==> src/rtl/seq_divider.sv <==
// Sequential restoring divider: one quotient bit per clock, DATA_WIDTH+1 cycles per result.
// Optional signed mode is enabled by defining SEQ_DIVIDER_SIGNED_EN (adds the is_signed port).
module seq_divider #(
    parameter int DATA_WIDTH = 64
) (
    input  logic                  clk,
    input  logic                  reset,
    input  logic                  start,
    input  logic [DATA_WIDTH-1:0] dividend,
    input  logic [DATA_WIDTH-1:0] divisor,
`ifdef SEQ_DIVIDER_SIGNED_EN
    input  logic                  is_signed,
`endif
    output logic                  busy,
    output logic                  done,
    output logic [DATA_WIDTH-1:0] quotient,
    output logic [DATA_WIDTH-1:0] remainder,
    output logic                  div_by_zero
);
    // state  | meaning
    // S_IDLE | waiting for start
    // S_RUN  | shift-subtract steps, then result publish on the final edge
    // S_DONE | results valid, done pulse; start accepted here too
    typedef enum logic [1:0] {S_IDLE, S_RUN, S_DONE} state_t;

    localparam int CW = $clog2(DATA_WIDTH + 1);

    state_t                state_q, state_d;
    logic [CW-1:0]         cnt_q, cnt_d;
    logic [DATA_WIDTH-1:0] rem_acc_q, rem_acc_d;
    logic [DATA_WIDTH-1:0] quo_acc_q, quo_acc_d;
    logic [DATA_WIDTH-1:0] div_q, div_d;
    logic                  neg_quo_q, neg_quo_d;
    logic                  neg_rem_q, neg_rem_d;
    logic                  busy_q, busy_d;
    logic                  done_q, done_d;
    logic [DATA_WIDTH-1:0] quotient_q, quotient_d;
    logic [DATA_WIDTH-1:0] remainder_q, remainder_d;
    logic                  dbz_q, dbz_d;

    logic                  sign_a, sign_b;
    logic [DATA_WIDTH-1:0] mag_a, mag_b;
    logic [DATA_WIDTH:0]   shifted, diff;
    logic                  borrow;

    always_comb begin
`ifdef SEQ_DIVIDER_SIGNED_EN
        sign_a = is_signed & dividend[DATA_WIDTH-1];
        sign_b = is_signed & divisor[DATA_WIDTH-1];
`else
        sign_a = 1'b0;
        sign_b = 1'b0;
`endif
        mag_a = sign_a ? -dividend : dividend;
        mag_b = sign_b ? -divisor  : divisor;

        // Trial subtract on DATA_WIDTH+1 bits; the top bit is the borrow-out.
        shifted = {rem_acc_q, quo_acc_q[DATA_WIDTH-1]};
        diff    = shifted - {1'b0, div_q};
        borrow  = diff[DATA_WIDTH];

        state_d     = state_q;
        cnt_d       = cnt_q;
        rem_acc_d   = rem_acc_q;
        quo_acc_d   = quo_acc_q;
        div_d       = div_q;
        neg_quo_d   = neg_quo_q;
        neg_rem_d   = neg_rem_q;
        busy_d      = busy_q;
        done_d      = 1'b0;
        quotient_d  = quotient_q;
        remainder_d = remainder_q;
        dbz_d       = dbz_q;

        case (state_q)
            S_RUN: begin
                if (cnt_q == CW'(DATA_WIDTH)) begin
                    state_d     = S_DONE;
                    busy_d      = 1'b0;
                    done_d      = 1'b1;
                    quotient_d  = neg_quo_q ? -quo_acc_q : quo_acc_q;
                    remainder_d = neg_rem_q ? -rem_acc_q : rem_acc_q;
                    dbz_d       = 1'b0;
                end else begin
                    rem_acc_d = borrow ? shifted[DATA_WIDTH-1:0] : diff[DATA_WIDTH-1:0];
                    quo_acc_d = (quo_acc_q << 1) | {{(DATA_WIDTH-1){1'b0}}, ~borrow};
                    cnt_d     = cnt_q + 1'b1;
                end
            end
            default: begin
                state_d = S_IDLE;
                if (start) begin
                    cnt_d     = '0;
                    rem_acc_d = '0;
                    quo_acc_d = mag_a;
                    div_d     = mag_b;
                    neg_quo_d = sign_a ^ sign_b;
                    neg_rem_d = sign_a;
                    if (divisor == '0) begin
                        state_d     = S_DONE;
                        busy_d      = 1'b0;
                        done_d      = 1'b1;
                        quotient_d  = '1;
                        remainder_d = dividend;
                        dbz_d       = 1'b1;
                    end else begin
                        state_d = S_RUN;
                        busy_d  = 1'b1;
                    end
                end
            end
        endcase
    end

    always_ff @(posedge clk) begin
        if (reset) begin
            state_q     <= S_IDLE;
            cnt_q       <= '0;
            rem_acc_q   <= '0;
            quo_acc_q   <= '0;
            div_q       <= '0;
            neg_quo_q   <= 1'b0;
            neg_rem_q   <= 1'b0;
            busy_q      <= 1'b0;
            done_q      <= 1'b0;
            quotient_q  <= '0;
            remainder_q <= '0;
            dbz_q       <= 1'b0;
        end else begin
            state_q     <= state_d;
            cnt_q       <= cnt_d;
            rem_acc_q   <= rem_acc_d;
            quo_acc_q   <= quo_acc_d;
            div_q       <= div_d;
            neg_quo_q   <= neg_quo_d;
            neg_rem_q   <= neg_rem_d;
            busy_q      <= busy_d;
            done_q      <= done_d;
            quotient_q  <= quotient_d;
            remainder_q <= remainder_d;
            dbz_q       <= dbz_d;
        end
    end

    assign busy        = busy_q;
    assign done        = done_q;
    assign quotient    = quotient_q;
    assign remainder   = remainder_q;
    assign div_by_zero = dbz_q;
endmodule

==> config.mk <==
export PLATFORM = asap7
export DESIGN_NAME = seq_divider
export DESIGN_NICKNAME = d
export VERILOG_FILES = /design/src/rtl/seq_divider.sv
export SDC_FILE = /design/constraint.sdc
export NUM_CORES = 1
export LEC_CHECK = 0
export BUFFER_PORTS_ARGS = -buffer_cell BUFx2_ASAP7_75t_R
export CORE_MARGIN = 2
export CORE_UTILIZATION = 41
export CORNER = WC
export CTS_CLUSTER_DIAMETER = 20
export DETAILED_ROUTE_END_ITERATION = 12
export GPL_ROUTABILITY_DRIVEN = 0
export GPL_TIMING_DRIVEN = 0
export PLACE_DENSITY_LB_ADDON = 0.2
export SLEW_MARGIN = 10
export SYNTH_ARGS = -nofsm -noshare
export SYNTH_HDL_FRONTEND = slang
export SYNTH_SLANG_ARGS = --single-unit
==> constraint.sdc <==
# times in ps, capacitances in fF
create_clock -name clk -period 1895 [get_ports clk]
set_clock_uncertainty 5 [all_clocks]
set_input_delay 94.75 -clock clk [delete_from_list [all_inputs] [get_ports clk]]
set_output_delay 94.75 -clock clk [all_outputs]
set_load 1 [all_outputs]
## After elaboration in Yosys (flattened, before gate mapping)

Index checks and enable logic that the tools add are counted.

- Equality and inequality tests: 4
- Add/subtract/negate cells: 2
- Mux-type cells: 33
- Reduce and logical (&&, ||, !) cells: 7
- Bitwise gates (word level): 3

Operator list:

| operator | number |
|---|---|
| $mux 64 | 15 |
| $sub 65x64->65 | 1 |
| $logic_not 64->1 | 1 |
| $or 64x1->64 | 1 |
| $mux 7 | 3 |
| $mux 1 | 11 |
| $mux 2 | 4 |
| $add 7x1->7 const B | 1 |
| $eq 7x7->1 const B | 1 |
| $reduce_and 2->1 | 3 |
| $ne 2x2->1 const B | 2 |
| $reduce_bool 2->1 | 2 |
| $reduce_and 3->1 | 1 |
| $eq 2x1->1 const B | 1 |
| $not 1->1 | 2 |

- Output and inout port bits: 131
- Logic and storage cells: 59
- Input bits: 131
- Register bits: 332

## Logic depth before layout (Yosys ltp)

Gate-level depths: netlist (run 1).

- Depth in word-level cells: 5
- Mapped depth: 15
- Mapped depth without buffers: 13

## Least setup slack after synthesis (run 1)

OpenSTA, ideal clock, no wires.

- Path kind: register to register
- Start point: register quo_acc_q[63]
- End point: register rem_acc_q[56]
- Arrival: 690.9 ps
- Library setup time: 27.7 ps
- Setup slack: 1,171.4 ps
- Data required time: 1,862.3 ps
- Cell stages (with the launch flop): 14
- Period minus slack after synthesis: 723.6 ps
- Path buffers: 1
- Cell sequence: DFFHQNx1 -> AND2x2 -> FAx1 -> MAJx2 -> OA211x2 -> OA21x2 -> OA31x2 -> OA31x2 -> AO211x2 -> XNOR2x2 -> BUFx6f -> OR4x1 -> OA211x2 -> INVx2

- Cells in the longest elaborated chain, start to end: 4

RTL lines:

| item | line | RTL |
|---|---|---|
| start, declared | 31 | `logic [DATA_WIDTH-1:0] quo_acc_q, quo_acc_d;` |
| start signal, assigned | 133 | `quo_acc_q <= quo_acc_d;` |
| $sub 65x64->65 | 59 | `diff = shifted - {1'b0, div_q};` |
| $mux 64 | 85 | `rem_acc_d = borrow ? shifted[DATA_WIDTH-1:0] : diff[DATA_WIDTH-1:0];` |
| $mux 64 | 77 | `if (cnt_q == CW'(DATA_WIDTH)) begin` |
| $mux 64 | 75 | `case (state_q)` |
| end signal, assigned | 132 | `rem_acc_q <= rem_acc_d;` |
| end, declared | 30 | `logic [DATA_WIDTH-1:0] rem_acc_q, rem_acc_d;` |

Every way passes these cells. The select of a mux whose other input is x is not followed.
A chain may end at the register's enable or synchronous reset.

## Worst setup path in the final report (run 1)

- Start point: register quo_acc_q[63]
- End point: register rem_acc_q[57]

The elaborated chain is that of the path after synthesis.

==> reports/metrics.yaml, run 1 <==
status:
  status: "finished, final reports clean"
final_layout:
  n_fill_cell: 4051
  layout.nets: 2957
  antennaDiodeCount: 0
  drive_gt1_frac: 0.485
  syn2layout_area_growth_pct: 11.2
logic_synthesis:
  avgSynthCellArea_um2: 0.124
  synth_simple_gate_area_share: 0.170
  syn_area_um2: 316
  syn_inst: 2542
  synth-main-ff-cell: "DFFHQNx1"
  synth_comb_area_leader: "compound AO/OA/AOI/OAI gates"
  yosys_warnings: 1
  ys_ff_latch: 332
  syn_nets: 2674
  async_reset_ff_frac: 0
  synthXorXnorAreaFrac: 0.0794
  synth_compound_area_frac: 0.309
  ys_types: 43
  synthAdderAreaFrac: 0.0127
  seq_area_frac_synth: 0.306
clock_network:
  hold_buffers: 0
  clkLatencyLatePin_ps: 133
  path_clk_slew_ps: 25
  cts-root-buf: "BUFx8"
  cts.path.max_buffers: 3
  cts_resized: 0
  cts_buffers: 21
  cts_setup_buffers: 0
  cts_tree: "built"
  clock_sink_count: 332
  cts_max_level: 1
timing:
  tns_ps: 0
  drv_slew: 0
  setup_ws_ps: 1060
  rsz0062_at_grt: "false"
  fmax_ghz: 1.20
  tightest_slew_ps: 208
  fin_crit_ps: 835
  period_share: 0.440
  slew-limit-headroom: 0.349
  hold_viol_final: 0
  finalSetupViolCount: 0
routing:
  wl_m4_um: 930
  detail_route.wl_per_cell_um: 3.01
  wl_m3_um: 4210
  drt_iter0_markers: 602
  vias_per_cell: 7.98
  via_count: 24700
  ant_nets: 0
  wl_um: 9300
  wl_m2_um: 3640
  drc: 0
  dr.pass1.iters: 4
global_routing:
  grt_pass1_wl_um: 13300
  gr-total-overflow: 0
  grt_pass1_vias: 22100
  track_usage: 0.106
  grt_start_max_net_pins: 24
worst_setup_path:
  crit_slowest_cell: "DFFHQNx1"
  worst_path_most_repeated_cell: "OA31x2"
  r2r-start: "quo_acc_q[63]"
  worst-path-max-fanout: 10
  r2r-end: "rem_acc_q[57]"
  cp_cell_sequence: "AND2x2 > FAx1 > MAJx2 > OA211x2 > OA21x2 > OA31x2 > OA31x2 > AO211x2 > XNOR2x2 > BUFx6f > AND3x1 > XNOR2x1 > AO32x1 > BUFx3"
  slowest_delay_ps: 115
  endpoint_kind: "flip-flop"
  cp.arrival_ps: 938
  worstRegToRegCells: 14
  r2r_setup_slack_ps: 1060
  path_class: "flip-flop to flip-flop"
  worstPathRequired_ps: 1998
  crit_path_start_kind: "flip-flop"
placed_design:
  place_ws_ps: 1069
  hpwlAfterDp_um: 7750
  numPortBuffers: 260
hold_path:
  min_path_cells: 4
  worstHoldStart: "dividend[32]"
  min_to: "quo_acc_q[32]"
  hold_class: "primary input to flip-flop"
floorplan:
  die_h_um: 31.8
  core_um2: 763
  die-area_mm2: 0.00101
  die_x_um: 31.8
  pin_count: 262
  start_util: 0.415
  num_rows: 102
pwr:
  finalPower_mw: 0.593
  leakagePower_nw: 4850
  peakVddDrop_v: 0.000696
  power_density_mw_per_mm2: 1690
run:
  maxCapViolCount: 0
-- layout by cell type, fill, tap and decap left out, types with 15 or more instances in the layout --
cell type  netlist  final
OA211x2        295    295
OR2x2           30     30
BUFx2          314    577
AO22x1          20     20
AO32x1          61     61
AND4x1          25     25
NAND2x1        141    141
AOI211x1       131    131
AND2x2         185    185
BUFx3           18     18
DFFHQNx1       332    332
AO221x1         21     21
AND3x1          59     59
INVx1          304    304
XNOR2x2         98     98
OA21x2          58     58
AOI21x1         18     18
OR3x1           99     99
OAI21x1         16     16
BUFx16f          0     18
XOR2x2          15     15
XNOR2x1         40     40
OR4x1           17     17
MAJx2           29     29
AO21x1         139    139
-- per-layer routing --
metal | vias up | track usage | part of all wire
M5 | 5 | 0.0344 | 0.055
M2 | 13500 | 0.249 | 0.39
M7 | - | 0 | 0
M1 | 9261 | - | -
M3 | 1613 | 0.206 | 0.45
M6 | 0 | 0 | 0.00075
M4 | 272 | 0.0288 | 0.10
-- through the flow --
step	cells	util	hold WS, ps	instance area (µm²)
5_1_grt	3094	0.461	23.2	352
6_report	3094	0.461	29.7	352
3_5_place_dp	3058	0.449	79.8	343
4_1_cts	3094	0.461	23.9	352
3_3_place_gp	3058	0.449	80.8	343
2_1_floorplan	2542	-	77.5	316
-- how the worst max path moves through the flow --
stage / from / endpoint / slack, ps / cells past startpoint
floorplan: quo_acc_q[63] / rem_acc_q[56] / 1171 / 13
global placement: quo_acc_q[63] / rem_acc_q[57] / 1069 / 14
detailed placement: quo_acc_q[63] / rem_acc_q[57] / 1069 / 14
CTS: quo_acc_q[63] / rem_acc_q[57] / 1065 / 14
global route: quo_acc_q[63] / rem_acc_q[57] / 1051 / 14
finish: quo_acc_q[63] / rem_acc_q[57] / 1060 / 14
-- state kept, by name (all words and copies together), names as in the netlist --
signal and flops:
rem_acc_q 64, quotient 64, div_by_zero 1, busy 1, cnt_q 7, remainder 64, div_q 64, quo_acc_q 64
state_q 2, done 1
-- where the power goes --
group | internal [mW] | leakage (nW) | total (mW) | switching, mW
logic | 0.137 | 3790 | 0.265 | 0.124
clock network | 0.0712 | 185 | 0.133 | 0.0612
registers | 0.180 | 874 | 0.196 | 0.0150
total | 0.388 | 4850 | 0.593 | 0.200
-- critical path, delay by kind of cell (launching register included) --
family                     cells  cell delay, ps
and+or+nand+nor                2             106
DFF                            1             115
xor gates and xnor gates       2             106
AOI/OAI and AO/OA              6             289
adders and majority gates      2             103
buffers and inverters          2              78
-- cell usage after synthesis, drive strengths merged, types with 31 or more instances --
master,instances,area share
AND4,31,0.010
OA211,295,0.11
INV,305,0.042
AND3,59,0.016
AND2,188,0.053
OR3,99,0.027
NAND2,141,0.039
XNOR2,138,0.072
AO21,139,0.038
OA21,58,0.019
DFFHQN,332,0.31
AO32,61,0.022
AOI211,131,0.072
BUF,339,0.081
-- kinds of logic after synthesis --
kind of cell / count (synthesis)
AOI/OAI and AO/OA: 788
xor gates and xnor gates: 153
buffers and inverters: 644
DFF: 332
adders and majority gates: 30
and+or+nand+nor: 595
-- final cells by class --
cell class / count / area, µm² / area share
well taps: 256 / 7.46 / 0.0212
inverters: 305 / 13.4 / 0.0380
clock buffers: 27 / 7.83 / 0.0223
plain buffers: 339 / 25.5 / 0.0724
multi-input cells: 1566 / 181 / 0.514
repair buffers: 260 / 19.0 / 0.0539
clock inverters: 9 / 1.14 / 0.00323
flip-flops and latches: 332 / 96.8 / 0.275
No activity file was read; power rests on OpenSTA's default activity.
==> run 2, diff against run 1 <==
--- a/config.mk
+++ b/config.mk
@@ -5,6 +5,7 @@
 export SDC_FILE = /design/constraint.sdc
 export NUM_CORES = 1
 export LEC_CHECK = 0
+export ABC_AREA = 1
 export BUFFER_PORTS_ARGS = -buffer_cell BUFx2_ASAP7_75t_R
 export CORE_MARGIN = 2
 export CORE_UTILIZATION = 41
==> constraint.sdc (replaced) <==
# times in ps, capacitances in fF
create_clock -name clk -period 820 [get_ports clk]
set_clock_uncertainty 5 [all_clocks]
set_input_delay 41 -clock clk [delete_from_list [all_inputs] [get_ports clk]]
set_output_delay 41 -clock clk [all_outputs]
set_load 1 [all_outputs]
==> run 2 against run 1 <==
Compared with the run above: clock power grew 130%; sequential cell count is the same; non-clock buffer count grew 206; setup slack lost 1000 ps; global-route usage grew 0.33 points; register-to-register slack lost 1000 ps; die area grew 14%; sequential power grew 130%; power grew to 2.8 times the previous value.
==> reports/metrics.yaml, run 2 <==
status:
  status: "finished, final reports clean"
worst_setup_path:
  cp.arrival_ps: 857  # -81 ps
  worstPathRequired_ps: 917  # -1081 ps
  worstRegToRegCells: 17  # +3
  endpoint_kind: "flip-flop"
  crit_path_start_kind: "flip-flop"
  startpoint: "quo_acc_q[63]"
  r2r-end: "rem_acc_q[53]"
  r2r_setup_slack_ps: 60  # -1000 ps
  r2r-start: "quo_acc_q[63]"
  worst-path-max-fanout: 10  # unchanged
  path_class: "flip-flop to flip-flop"
placed_design:
  hpwlAfterDp_um: 8910  # +15%
  numPortBuffers: 260  # unchanged
  postPlaceCellArea_um2: 394  # +15%
timing:
  rsz0062_at_grt: "false"
  fmax_ghz: 1.32  # +9.8%
  period_share: 0.927  # +0.486
  hold_viol_final: 0  # unchanged
  finalSetupViolCount: 0  # unchanged
  drv_slew: 0  # unchanged
  tightest_slew_ps: 186  # -22.4 ps
  whs_ps: 7.29  # -22.4 ps
  slew-limit-headroom: 0.419  # +0.0701
  fin_crit_ps: 760  # -74.7 ps
  tns_ps: 0  # unchanged
logic_synthesis:
  avgSynthCellArea_um2: 0.119  # -4.7%
  syn_area_um2: 367  # +16%
  syn_inst: 3092  # +22%
  yosys_warnings: 1  # unchanged
  netlist.top_cell.by_area: "DFFHQNx1"
  syn_nets: 3224  # +21%
  ys_types: 40  # -7.0%
  synth_commonest_cells: "INVx1 (487), AOI21x1 (394), DFFHQNx1 (332)"
  async_reset_ff_frac: 0  # unchanged
  synth_top_area_share: 0.264  # -0.0420
  seq_area_frac_synth: 0.264  # -0.0420
  synth.most_common_cell: "INVx1"
  synth-main-ff-cell: "DFFHQNx1"
  ys_ff_latch: 332  # unchanged
  synth_area_leaders: "DFFHQNx1 (26%), AOI21x1 (13%), OAI21x1 (9.1%), NAND2x1 (7.5%), INVx1 (5.8%)"
pwr:
  p_seq_frac: 0.272  # -0.058
  switching_share: 0.438  # +0.100
  intPower_mw: 0.924  # +140%
  leakagePower_nw: 5370  # +11%
  p_sw_mw: 0.725  # +260%
  p_comb_frac: 0.546  # +0.099
  clock_power_share: 0.182  # -0.041
  peakVddDrop_v: 0.00172  # +150%
  power_density_mw_per_mm2: 3910  # +130%
global_routing:
  grt_pass1_wl_um: 15600  # +17%
  track_usage: 0.109  # +0.00325
  grt_start_max_net_pins: 23  # -4.2%
  grt_pass1_vias: 25900  # +17%
  gr-total-overflow: 0  # unchanged
final_layout:
  syn2layout_area_growth_pct: 15.5
  fin_area_um2: 424  # +20%
  mostFrequentLayoutCells: "BUFx2 (778), INVx1 (487), AOI21x1 (394)"
  drive_gt1_frac: 0.373  # -0.112
  layout.nets: 3799  # +28%
  final_common_cell: "BUFx2"
  antennaDiodeCount: 0  # unchanged
floorplan:
  start_util: 0.414  # about the same
  num_rows: 110  # +7.8%
  pin_count: 262  # unchanged
  core_um2: 885  # +16%
  die_h_um: 33.9  # +6.7%
  die-area_mm2: 0.00115  # +14%
  die_x_um: 33.9  # +6.7%
run:
  maxCapViolCount: 0  # unchanged
clock_network:
  cts_tree: "built"
  cts_setup_buffers: 0  # unchanged
  path_clk_slew_ps: 25  # about the same
  cts_resized: 0  # unchanged
  cts-root-buf: "BUFx8"
  clock_sink_count: 332  # unchanged
  cts_max_level: 1  # unchanged
  cts.path.max_buffers: 3  # unchanged
  cts_buffers: 21  # unchanged
  clkLatencyLatePin_ps: 135  # +2 ps
routing:
  via_count: 28700  # +16%
  dr.pass1.iters: 5  # +1
  wl_m3_um: 5080  # +21%
  wl_m4_um: 1040  # +11%
  detail_route.wl_per_cell_um: 2.73  # -9.3%
  drt_iter0_markers: 417  # -31%
  ant_nets: 0  # unchanged
  drc: 0  # unchanged
  wl_um: 10800  # +16%
  vias_per_cell: 7.26  # -8.9%
  wl_m2_um: 4290  # +18%
hold_path:
  min_path_cells: 6  # +2
  hold_class: "primary input to flip-flop"
  min_to: "div_q[9]"
  worstHoldStart: "divisor[9]"
[run 2: worst max-delay path by stage]
stage	endpoint	slack [ps]	cells after the start
after global routing	rem_acc_q[53]	30	17
after CTS	rem_acc_q[55]	67	17
after global placement	rem_acc_q[56]	75	17
after detailed placement	rem_acc_q[55]	75	17
final	rem_acc_q[53]	60	17
after floorplan	rem_acc_q[60]	171	17
[run 2: metrics by stage]
stage | power [mW] | setup WS [ps] | std cells | utilization
global placement | 1.34 | 74.7 | 3628 | 0.445
detailed placement | 1.34 | 75.0 | 3628 | 0.445
global route | 1.71 | 30.0 | 3954 | 0.479
CTS | 1.65 | 67.0 | 3953 | 0.478
finish | 1.65 | 60.0 | 3954 | 0.479
floorplan | 1.21 | 171 | 3092 | -
[run 2: logic make-up (layout without fill, tap and decap cells)]
logic type,after synthesis,after routing,share of synthesized area
flip-flops,332,332,0.264
AO/OA/AOI/OAI,1009,1009,0.331
buffers and inverters,765,1351,0.116
adder cells (fa/ha/maj),4,4,0.00163
XOR/XNOR,139,139,0.0612
AND/OR/NAND/NOR,843,843,0.226
[run 2: layout make-up]
cell class              count  area (µm²)
fillers                  5022         462
flip-flops and latches    332        96.8
multi-input cells        1995         227
repair buffers            552        40.2
well taps                 276        8.05
inverters                 512        22.9
clock inverters             4       0.569
clock buffers              30        7.95
plain buffers             253        19.7
[run 2: critical path, stage by stage (launching register included)]
cell      delay (ps)
DFFHQNx1         105
INVx1             48
NOR2x1            39
FAx1              39
BUFx2             55
NAND2x1           20
AOI21x1           36
NAND2x1           23
AOI21x1           28
OAI21x1           28
AOI21x1           41
OAI21x1           40
NAND2x2           62
INVx4             39
BUFx12f           44
NAND2x2           25
NAND2x1           18
AOI21x1           18
[run 2: per-layer routing]
| layer | up-vias | part of all wire | global-route usage |
|---|---|---|---|
| M4 | 228 | 0.096 | 0.0307 |
| M5 | 2 | 0.035 | 0.0215 |
| M1 | 11100 | - | - |
| M6 | 0 | 0 | 0 |
| M2 | 16000 | 0.40 | 0.256 |
| M3 | 1415 | 0.47 | 0.221 |
| M7 | - | 0 | 0 |
[run 2: power groups by stage]
stage,sequential (mW),clock [mW],combinational [mW]
2_1_floorplan,0.457,0,0.757
3_3_place_gp,0.462,0,0.876
3_5_place_dp,0.462,0,0.877
4_1_cts,0.450,0.306,0.899
5_1_grt,0.451,0.317,0.941
6_report,0.450,0.302,0.903
[run 2: timing repair]
action / CTS / global route
setup endpoints to repair: 0 / 0
hold buffers: 291 / 1
endpoints found under the hold margin: 140 / 1
==> run 3, diff against run 2 <==
==> constraint.sdc (replaced) <==
# times in ps, capacitances in fF
create_clock -name clk -period 820 [get_ports clk]
set_clock_uncertainty 5 [all_clocks]
set_input_delay 123 -clock clk [delete_from_list [all_inputs] [get_ports clk]]
set_output_delay 123 -clock clk [all_outputs]
set_load 1 [all_outputs]
==> run 3 against run 2 <==
Compared with the run above: setup slack is essentially flat; cell area is 5.0% lower; first-iteration DRC count up 17%; non-clock buffer count fell by 292; routed wire length decreased by 2.1%; sequential share of layout area up 1.2 points; sequential cell count unchanged.
==> reports/metrics.yaml, run 3 (synthesis gave the netlist of run 2 again) <==
status:
  status: "finished, final reports clean"
timing:
  tns_ps: 0  # unchanged
  period_share: 0.927  # about the same
  rsz0062_at_grt: "false"
  slew-limit-headroom: 0.420  # +0.00153
  fin_crit_ps: 760  # +0.0170 ps
  hold_viol_final: 0  # unchanged
  drv_slew: 0  # unchanged
  finalSetupViolCount: 0  # unchanged
  fmax_ghz: 1.32  # about the same
  tightest_slew_ps: 186  # -0.489 ps
clock_network:
  path_clk_slew_ps: 25  # about the same
  hold_buffers: 0  # -100%
  cts_resized: 0  # unchanged
  clkLatencyLatePin_ps: 134  # about the same
  cts_tree: "built"
  cts_buffers: 21  # unchanged
  cts-root-buf: "BUFx8"
  clock_sink_count: 332  # unchanged
  cts_setup_buffers: 0  # unchanged
  cts.path.max_buffers: 3  # unchanged
  cts_max_level: 1  # unchanged
placed_design:
  hpwlAfterDp_um: 8910  # unchanged
  numPortBuffers: 260  # unchanged
  place_inst: 3628  # unchanged
global_routing:
  grt_pass1_wl_um: 15100  # -3.1%
  gr-total-overflow: 0  # unchanged
  track_usage: 0.107  # -0.00247
  grt_start_max_net_pins: 23  # unchanged
  grt_pass1_vias: 24400  # -5.9%
floorplan:
  start_util: 0.414  # unchanged
  core_um2: 885  # unchanged
  die-area_mm2: 0.00115  # unchanged
  pin_count: 262  # unchanged
  die_x_um: 33.9  # unchanged
  die_h_um: 33.9  # unchanged
  num_rows: 110  # unchanged
final_layout:
  final-seq-area_um2: 96.8  # unchanged
  fin_cells: 3662  # -7.4%
  layout.nets: 3507  # -7.7%
  antennaDiodeCount: 0  # unchanged
  drive_gt1_frac: 0.319  # -0.0541
  mostFrequentLayoutCells: "INVx1 (487), BUFx2 (486), AOI21x1 (394)"
  syn2layout_area_growth_pct: 9.68
  multi_input_area_um2: 227  # unchanged
  final_common_cell: "INVx1"
  n_fill_cell: 4978  # -0.88%
routing:
  drc: 0  # unchanged
  ant_nets: 0  # unchanged
  wl_um: 10500  # -2.1%
  dr.pass1.iters: 4  # -1
  via_count: 27500  # -4.4%
  detail_route.wl_per_cell_um: 2.88  # +5.7%
  vias_per_cell: 7.50  # +3.2%
  drt_iter0_markers: 488  # +17%
worst_setup_path:
  cp.arrival_ps: 857  # about the same
  path_class: "flip-flop to flip-flop"
  worst-path-max-fanout: 10  # unchanged
  crit_path_start_kind: "flip-flop"
  worstPathRequired_ps: 917  # about the same
  endpoint_kind: "flip-flop"
pwr:
  power_density_mw_per_mm2: 4060  # +4.0%
  peakVddDrop_v: 0.00172  # -0.27%
  p_sw_mw: 0.719  # -0.77%
  p_comb_frac: 0.540  # -0.006
  clock_power_share: 0.185  # +0.003
  intPower_mw: 0.909  # -1.6%
  finalPower_mw: 1.63  # -1.3%
  switching_share: 0.440  # +0.00213
  leakagePower_nw: 5080  # -5.5%
  p_seq_frac: 0.275  # +0.003
run:
  maxCapViolCount: 0  # unchanged
hold_path:
  hold_class: "primary input to flip-flop"
run 3: changes by cell type in the layout (fill, tap and decap cells not counted):
cell and delta:
BUFx2 -292
run 3: per-stage QoR:
| step | utilization | area [µm²] | hold WS (ps) | setup WS [ps] |
|---|---|---|---|---|
| global placement | 0.445 | 394 | 82.7 | 74.7 |
| detailed placement | 0.445 | 394 | 81.3 | 75.0 |
| CTS | 0.454 | 402 | 14.6 | 67.0 |
| global route | 0.454 | 402 | 11.9 | 30.0 |
| floorplan | - | 367 | 79.4 | 171 |
| finish | 0.454 | 402 | 22.0 | 59.9 |
run 3: layout make-up:
class,count,area share
buffer,253,0.0490
inverter,512,0.0569
clock buffer,30,0.0197
timing repair buffer,260,0.0471
tap,276,0.0200
multi-input combinational,1995,0.565
sequential,332,0.241
clock inverter,4,0.00141
run 3: critical path, stage by stage, from the launching register on:
cell and delay (ps):
DFFHQNx1 106, INVx1 48, NOR2x1 39, FAx1 39, BUFx2 55, NAND2x1 20, AOI21x1 37, NAND2x1 23
AOI21x1 28, OAI21x1 29, AOI21x1 41, OAI21x1 40, NAND2x2 61, INVx4 38, BUFx12f 44, NAND2x2 25
NAND2x1 17, AOI21x1 18
run 3: per-layer routing:
metal	wire, µm	track usage	part of all wire	up-vias
M6	0	0	0	0
M3	4890	0.211	0.46	1462
M5	405	0.0232	0.038	0
M7	0	0	0	-
M2	4200	0.252	0.40	15300
M4	1060	0.0320	0.10	214
M1	-	-	-	10500
run 3: final timing paths:
check	startpoint	endpoint	slack (ps)	cells after the start
hold reg to reg	quotient[38]	quotient[38]	82	1
hold / removal	divisor[39]	div_q[39]	22	2
setup / recovery	quo_acc_q[63]	rem_acc_q[53]	60	17
setup reg to reg	quo_acc_q[63]	rem_acc_q[53]	60	17
run 3: power groups by stage:
| stage | Combinational [mW] | Sequential [mW] | Clock, mW |
|---|---|---|---|
| after floorplan | 0.757 | 0.457 | 0 |
| after global placement | 0.876 | 0.462 | 0 |
| after detailed placement | 0.877 | 0.462 | 0 |
| after CTS | 0.879 | 0.450 | 0.306 |
| after global routing | 0.919 | 0.451 | 0.317 |
| final | 0.883 | 0.450 | 0.302 |
